$ cat config.mk
export PLATFORM = asap7
export DESIGN_NAME = parity_check_buf
export DESIGN_NICKNAME = d
export VERILOG_FILES = /design/src/rtl/parity_check_buf.sv
export SDC_FILE = /design/constraint.sdc
export NUM_CORES = 1
export LEC_CHECK = 0
export ABC_AREA = 0
export BUFFER_PORTS_ARGS = -buffer_cell BUFx4_ASAP7_75t_R
export CAP_MARGIN = 30
export CORE_ASPECT_RATIO = 1.4
export CORE_UTILIZATION = 24
export CORNER = BC
export DETAILED_ROUTE_END_ITERATION = 6
export GPL_TIMING_DRIVEN = 0
export PLACE_DENSITY = 0.51
export SYNTH_ARGS = -nofsm -noshare
export SYNTH_HDL_FRONTEND = slang
export SYNTH_SLANG_ARGS = --single-unit
$ cat constraint.sdc
# times in ps, capacitances in fF
create_clock -name clk -period 250 [get_ports clk]
set_input_delay 25 -clock clk [delete_from_list [all_inputs] [get_ports clk]]
set_output_delay 25 -clock clk [all_outputs]
set_load 1 [all_outputs]
$ cat src/rtl/parity_check_buf.sv
// parity_check_buf: parity-checking flit buffer.
// Each incoming flit (payload in bits DATA_W:1, parity in bit 0) is checked
// against even (ODD=0) or odd (ODD=1) parity, tagged with an error bit and
// queued in a DEPTH-entry circular FIFO. Erroneous accepts are tallied in a
// saturating counter and a sticky flag, both cleared by clr_err.
//
// Optional build macro PARITY_DROP_EN: when defined, flits that fail the
// parity check are still accepted and counted, but are discarded instead of
// being buffered, and out_err is tied to 0.
//
// Handshake: on each side a transfer happens on a rising clk edge where
// valid=1 and ready=1 in the same cycle. A source holds valid and data stable
// until the transfer. in_ready depends only on buffer state (never on
// out_ready), and out_valid/out_data/out_err come from storage, so there is no
// combinational path from the input side to the output side.
module parity_check_buf #(
    parameter int DATA_W = 8,
    parameter int ODD    = 0,
    parameter int DEPTH  = 2,
    parameter int CNT_W  = 8
) (
    input  logic              clk,
    input  logic              rst_n,
    input  logic              in_valid,
    output logic              in_ready,
    input  logic [DATA_W:0]   in_data,
    output logic              out_valid,
    input  logic              out_ready,
    output logic [DATA_W:0]   out_data,
    output logic              out_err,
    output logic [CNT_W-1:0]  err_count,
    output logic              err_sticky,
    input  logic              clr_err
);

    localparam int PTR_W = $clog2(DEPTH);
    localparam int OCC_W = PTR_W + 1;
    localparam logic [OCC_W-1:0] FULL_OCC = OCC_W'(DEPTH);
    localparam logic             ODD_BIT  = (ODD != 0);
    localparam logic [CNT_W-1:0] CNT_MAX  = {CNT_W{1'b1}};

    logic [DATA_W:0]  mem_data [DEPTH];
    logic [PTR_W-1:0] wr_ptr;
    logic [PTR_W-1:0] rd_ptr;
    logic [OCC_W-1:0] occ;
    logic             ready_en;
    logic             in_err;
    logic             accept;
    logic             do_write;
    logic             pop;
    logic             full;
    logic             empty;

    // Parity check on the raw input flit; 1 means the flit is corrupt.
    assign in_err = (^in_data[DATA_W:1]) ^ ODD_BIT ^ in_data[0];

    assign full      = (occ == FULL_OCC);
    assign empty     = (occ == '0);
    assign in_ready  = ready_en & ~full;
    assign out_valid = ~empty;
    assign accept    = in_valid & in_ready;
    assign pop       = out_valid & out_ready;

`ifdef PARITY_DROP_EN
    // Corrupt flits are consumed from upstream but never stored.
    assign do_write = accept & ~in_err;
    assign out_err  = 1'b0;
`else
    logic mem_err [DEPTH];

    assign do_write = accept;
    assign out_err  = mem_err[rd_ptr];

    // Error tag storage, written alongside the flit payload.
    always_ff @(posedge clk or negedge rst_n) begin
        if (!rst_n) begin
            for (int i = 0; i < DEPTH; i++) begin
                mem_err[i] <= 1'b0;
            end
        end else if (do_write) begin
            mem_err[wr_ptr] <= in_err;
        end
    end
`endif

    assign out_data = mem_data[rd_ptr];

    // Hold in_ready low until the first edge after reset is released.
    always_ff @(posedge clk or negedge rst_n) begin
        if (!rst_n) begin
            ready_en <= 1'b0;
        end else begin
            ready_en <= 1'b1;
        end
    end

    // Flit storage; cleared on reset so the head reads 0 while empty.
    always_ff @(posedge clk or negedge rst_n) begin
        if (!rst_n) begin
            for (int i = 0; i < DEPTH; i++) begin
                mem_data[i] <= '0;
            end
        end else if (do_write) begin
            mem_data[wr_ptr] <= in_data;
        end
    end

    // Circular pointers (power-of-two depth wraps naturally) and occupancy.
    always_ff @(posedge clk or negedge rst_n) begin
        if (!rst_n) begin
            wr_ptr <= '0;
            rd_ptr <= '0;
            occ    <= '0;
        end else begin
            if (do_write) begin
                wr_ptr <= wr_ptr + PTR_W'(1);
            end
            if (pop) begin
                rd_ptr <= rd_ptr + PTR_W'(1);
            end
            case ({do_write, pop})
                2'b10:   occ <= occ + OCC_W'(1);
                2'b01:   occ <= occ - OCC_W'(1);
                default: occ <= occ;
            endcase
        end
    end

    // Saturating error counter and sticky flag; a new error beats a clear.
    always_ff @(posedge clk or negedge rst_n) begin
        if (!rst_n) begin
            err_count  <= '0;
            err_sticky <= 1'b0;
        end else if (accept && in_err) begin
            err_sticky <= 1'b1;
            if (clr_err) begin
                err_count <= CNT_W'(1);
            end else if (err_count != CNT_MAX) begin
                err_count <= err_count + CNT_W'(1);
            end
        end else if (clr_err) begin
            err_count  <= '0;
            err_sticky <= 1'b0;
        end
    end

endmodule
==> run_results.csv, run 1 <==
group,metric,value,unit
synth,yosysWarnings,1,
route,routedWlPerCell,1.57,um
grt,grt_pass1_vias,1765,
job,drv_cap,0,
setup_path,crit_path_end_kind,"register",
worst_hold_path,hold_class,"input port to register",
final_layout,final_cells,357,
synth,ys_types,29,
setup_path,cpMaxStageDelayCell,"DFFASRHQNx1",
placed_design,place_congestion,0.511,
setup_path,worst_path_largest_cell_delay,48,ps
synth,synth_area_leaders,"DFFASRHQNx1 48%, AO21x1 7.5%, NOR2x1 7.1%",
worst_hold_path,min_from,"in_data[0]",
status,status,"completed",
placed_design,dp_hpwl,399,um
setup_path,cp-start-kind,"register",
placed_design,placed_area,34.6,um^2
setup_path,cp_max_fo,5,
pwr,leakagePower,17.4,nW
grt,grt_busiest_layer,"M3",
final_layout,diodes,0,
sta,fin_worst_skew,1.94,ps
sta,slew_headroom,79.4,%
grt,m3_usage,9.33,%
clock_tree,cts_tree,"built",
synth,syn_inst,188,
die,dieHeight,14.5,um
die,start_util,24.4,%
synth,seq_area_frac_synth,47.8,%
synth,synth_top_area_share,47.8,%
clock_tree,cts_buffers,5,
setup_path,cp.required,277,ps
synth,syn_area,27.0,um^2
setup_path,rrSetupSlack,32,ps
setup_path,cp.arrival,245,ps
synth,ys_async_sr_fraction,100,%
route,drc,0,
setup_path,cp_top_family,"simple AND/OR/NAND/NOR gates",
route,firstDrtPassIters,3,
grt,grt.overflow.total,0,
sta,setup_tns,0,ps
grt,grt.total_usage,4.42,%
setup_path,reg2reg_from,"err_count[3]$_DFFE_PN0P_",
final_layout,fin_area,35.7,um^2
synth,synth_top_cells_by_count,"34 x DFFASRHQNx1, 27 x INVx1, 23 x AO21x1, 22 x NOR2x1",
grt,use_m4,1.58,%
clock_tree,insertion_delay,40,ps
setup_path,crit_chain,"OR4x1 -> OR5x2 -> NAND3x1 -> OR4x2 -> AND4x1 -> OR2x2",
die,core,111,um^2
route,postRouteWirelength,560,um
route,drtIter0Drc,46,
pwr,vdd_drop_max,5390,uV
final_layout,area_growth,32.3,%
sta,rsz0062_at_grt,"false",
setup_path,reg2reg_depth,6,
synth,yosys.area.top_type,"DFFASRHQNx1",
die,pin_count,35,
synth,ys.flop_type,"DFFASRHQNx1",
clock_tree,cts_root_buf,"BUFx4",
clock_tree,h-tree-depth,2,
synth,ys_seq_elements,34,
sta,fin_crit_sh,87.1,%
grt,use_m2,9.08,%
setup_path,rr_endpoint,"err_count[5]$_DFFE_PN0P_",
placed_design,post-place-cells,348,
sta,hold_viol_final,0,
sta,final_max_slew_viol_count,0,
route,routed_via_density,5.17,
grt,grt_max_degree,35,
pwr,p_per_area,28000,nW/um^2
synth,synth_most_common_cell,"DFFASRHQNx1",
sta,finalSetupViolations,0,
final_layout,layout-drive-gt1-share,33.2,%
die,design.die.area,159,um^2
grt,grt_pass1_wl,886,um
placed_design,io_buffers,34,
die,rows,46,
sta,period_needed,218,ps
clock_tree,cts_sinks,34,
final_layout,num-nets-final,278,
sta,fmax,4.59,GHz
clock_tree,path_clk_slew,17,ps
clock_tree,postCtsSetupBuffers,0,
worst_hold_path,hold_end,"mem_data[0]$_DFFE_PN0P_",
sta,tightest_slew,65.8,ps
setup_path,path_class,"register to register",
die,fp.dieW,11.0,um
synth,synth.avg_cell_area,0.143,um^2
setup_path,crit_buf_inv,0,
worst_hold_path,hold-path-cell-count,2,
route,vias,1846,
route,ant_nets,0,
setup_path,cp.depth,6,
clock_tree,cts_buffer_depth,2,
metrics by stage:
stage	power [mW]	hold slack, ps	utilization [%]	setup slack, ps
after floorplan	0.693	8.10	-	44.5
after global placement	0.842	38.6	31.3	35.5
after detailed placement	0.844	38.1	31.3	35.9
after CTS	1.01	2.22	32.2	31.4
after global routing	1.04	1.21	32.2	26.0
final	1.00	2.37	32.2	32.1
sequential cells by signal, summed over array words and instances, names as in the netlist:
register,flops
mem_data,18
mem_err,2
wr_ptr,1
rd_ptr,1
err_count,8
ready_en,1
occ,2
err_sticky,1
area by class of cell:
cell class                      count  area, um^2
Fill cell                         549        75.0
Sequential cell                    34        12.9
Multi-Input combinational cell    118        12.3
Timing Repair Buffer               35        3.54
Tap cell                           92        2.68
Tie cell                           35        1.53
Inverter                           27        1.18
Clock buffer                        8       0.991
Buffer                              8       0.598
cells by family after synthesis:
| family | count (synthesis) | synth area share, % |
|---|---|---|
| and+or+nand+nor | 59 | 20.5 |
| AOI/OAI and AO/OA | 45 | 16.4 |
| buffers and inverters | 35 | 6.59 |
| DFF | 34 | 47.8 |
| xor gates and xnor gates | 14 | 8.54 |
| other | 1 | 0.162 |
per-layer routing:
layer	vias to the layer above	wire, um
M7	-	0
M1	723	-
M4	18	32
M5	0	20
M2	1039	225
M6	0	0
M3	66	281
where the power goes:
part	total (mW)	internal, mW	switching, mW	leakage [nW]
clock network	0.167	0.0976	0.0693	0.805
registers	0.354	0.289	0.0656	3.79
logic	0.479	0.287	0.193	12.8
total	1.00	0.673	0.328	17.4
repair_timing:
action,CTS,global route
hold endpoints to repair,34,0
resized for setup,0,0
hold buffers,1,0
worst max path at each step:
| stage | from | to | slack (ps) |
|---|---|---|---|
| final | err_count[3]$_DFFE_PN0P_ | err_count[5]$_DFFE_PN0P_ | 32 |
| after global routing | err_count[3]$_DFFE_PN0P_ | err_count[5]$_DFFE_PN0P_ | 26 |
| after global placement | err_count[3]$_DFFE_PN0P_ | err_count[5]$_DFFE_PN0P_ | 36 |
| after detailed placement | err_count[0]$_DFFE_PN0P_ | err_count[5]$_DFFE_PN0P_ | 36 |
| after floorplan | err_count[0]$_DFFE_PN0P_ | err_count[5]$_DFFE_PN0P_ | 44 |
| after CTS | err_count[3]$_DFFE_PN0P_ | err_count[5]$_DFFE_PN0P_ | 31 |
layout by cell type, fill, tap and decap left out, types with 2 or more instances in the layout:
| cell | count |
|---|---|
| BUFx2 | 9 |
| BUFx4 | 39 |
| AND3x1 | 6 |
| INVx1 | 27 |
| XOR2x2 | 2 |
| AO32x1 | 2 |
| AND4x1 | 2 |
| NAND2x1 | 14 |
| OR4x2 | 2 |
| DFFASRHQNx1 | 34 |
| OA211x2 | 4 |
| AO21x1 | 23 |
| XNOR2x1 | 4 |
| XNOR2x2 | 8 |
| OA21x2 | 14 |
| OR4x1 | 2 |
| AND2x2 | 3 |
| NOR2x1 | 22 |
| TIEHIx1 | 35 |
Note: power is estimated with default switching activity, not from simulation.
==> run 2, diff against run 1 <==
Settings changed: RECOVER_POWER set to 25.
==> run_results.csv, run 2 (synthesis results as in run 1) <==
group,metric,value,unit
placed_design,place_congestion,0.511,
grt,grt_pass1_wl,886,um
route,routedWlPerCell,1.57,um
route,routed_via_density,5.17,
clock_tree,insertion_delay,40,ps
route,vias,1846,
die,rows,46,
sta,tightest_slew,115,ps
placed_design,placed_area,34.6,um^2
pwr,pwr-share-clk,16.7,%
placed_design,dp_hpwl,399,um
pwr,switchingPower,328,uW
die,start_util,24.4,%
final_layout,num-nets-final,278,
placed_design,io_buffers,34,
sta,fin_worst_skew,1.94,ps
clock_tree,cts_sinks,34,
pwr,power_switching_share,32.8,%
setup_path,crit_buf_inv,0,
clock_tree,path_clk_slew,17,ps
pwr,power.total,1.00,mW
route,ant_nets,0,
sta,period_needed,218,ps
final_layout,largest_reg_flops,18,
final_layout,layout_commonest_cell,"BUFx4",
job,drv_cap,0,
pwr,vdd_drop_max,5390,uV
sta,hold_ws,2.37,ps
pwr,seqPwrFrac,35.4,%
setup_path,crit_chain,"OR4x1 -> OR5x2 -> NAND3x1 -> OR4x2 -> AND4x1 -> OR2x2",
clock_tree,h-tree-depth,2,
clock_tree,ctsResizeCount,0,
sta,slew_headroom,64.0,%
sta,finalSetupViolations,0,
setup_path,worst_path_largest_cell_delay,48,ps
setup_path,cp.required,277,ps
clock_tree,cts_buffers,5,
final_layout,diodes,0,
final_layout,reg.largest.list,"mem_data: 18 flops, err_count: 8 flops",
route,drtIter0Drc,46,
grt,grt.overflow.total,0,
die,core,111,um^2
final_layout,layout_common_cells,"38 x BUFx4, 35 x TIEHIx1, 34 x DFFASRHQNx1",
die,pin_count,35,
pwr,pwr-share-comb,47.9,%
pwr,leakagePower,17.4,nW
die,fp.dieW,11.0,um
clock_tree,cts_root_buf,"BUFx4",
pwr,p_per_area,28100,nW/um^2
sta,fmax,4.59,GHz
clock_tree,cts_buffer_depth,2,
setup_path,cpMaxStageDelayCell,"DFFASRHQNx1",
sta,final_max_slew_viol_count,0,
clock_tree,cts_tree,"built",
die,design.die.area,159,um^2
setup_path,cp-start-kind,"register",
final_layout,layout-drive-gt1-share,33.2,%
route,drc,0,
pwr,p_int,673,uW
setup_path,crit_path_end_kind,"register",
route,firstDrtPassIters,3,
worst_hold_path,hold_class,"input port to register",
final_layout,fin_area,35.6,um^2
status,status,"completed",
clock_tree,postCtsSetupBuffers,0,
grt,grt_pass1_vias,1765,
setup_path,cp_top_family,"simple AND/OR/NAND/NOR gates",
final_layout,final_util,32.2,%
sta,setup_tns,0,ps
setup_path,path_class,"register to register",
grt,grt.total_usage,4.42,%
grt,grt_max_degree,35,
final_layout,regMostFlops,"mem_data",
setup_path,cp.arrival,245,ps
sta,hold_viol_final,0,
die,dieHeight,14.5,um
final_layout,area_growth,32.2,%
setup_path,cp_max_fo,5,
sta,fin_crit_sh,87.1,%
route,postRouteWirelength,560,um
sta,rsz0062_at_grt,"false",
run 2: cell count changes in the layout (fill, tap and decap cells not counted):
cell	change
BUFx2	+1
BUFx4	-1
run 2: power by group through the flow:
stage,registers (mW),logic (mW),clock network (mW)
global placement,0.358,0.484,0
floorplan,0.353,0.339,0
CTS,0.355,0.487,0.171
finish,0.354,0.479,0.167
global route,0.360,0.505,0.177
detailed placement,0.360,0.485,0
run 2: final cells by class:
cell class                 instances  area (um^2)
fill                             550         75.0
sequential                        34         12.9
multi-input combinational        118         12.3
timing repair buffer              35         3.51
tap                               92         2.68
tie                               35         1.53
inverter                          27         1.18
clock buffer                       8        0.991
buffer                             8        0.598
run 2: repair_timing:
action,in CTS,in global routing
hold buffers,1,0
hold endpoints to repair,34,0
setup endpoints to repair,0,0
run 2: final timing paths:
check / startpoint / endpoint / slack, ps / cells past startpoint
worst max-delay path: err_count[3]$_DFFE_PN0P_ / err_count[5]$_DFFE_PN0P_ / 32 / 6
min in group asynchronous: rst_n / err_count[0]$_DFFE_PN0P_ / 15 / 2
worst min register to register: err_sticky$_DFFE_PN0P_ / err_sticky$_DFFE_PN0P_ / 47 / 2
worst max register to register: err_count[3]$_DFFE_PN0P_ / err_count[5]$_DFFE_PN0P_ / 32 / 6
worst min-delay path: in_data[0] / mem_data[0]$_DFFE_PN0P_ / 2 / 2
max in group asynchronous: rst_n / occ[1]$_DFFE_PN0P_ / 212 / 2
run 2: stage by stage:
stage,std cells,setup slack (ps)
finish,357,32.1
global route,357,26.0
CTS,357,31.4
detailed placement,348,35.9
global placement,348,35.5
floorplan,222,44.5
run 2: metal layers:
| metal | routed length (um) | global-route usage [%] | vias up | share of wire (%) |
|---|---|---|---|---|
| M3 | 281 | 9.33 | 66 | 50 |
| M7 | 0 | 0 | - | 0 |
| M2 | 225 | 9.08 | 1039 | 40 |
| M4 | 32 | 1.58 | 18 | 5.7 |
| M1 | - | - | 723 | - |
| M5 | 20 | 1.45 | 0 | 3.6 |
| M6 | 0 | 0 | 0 | 0 |
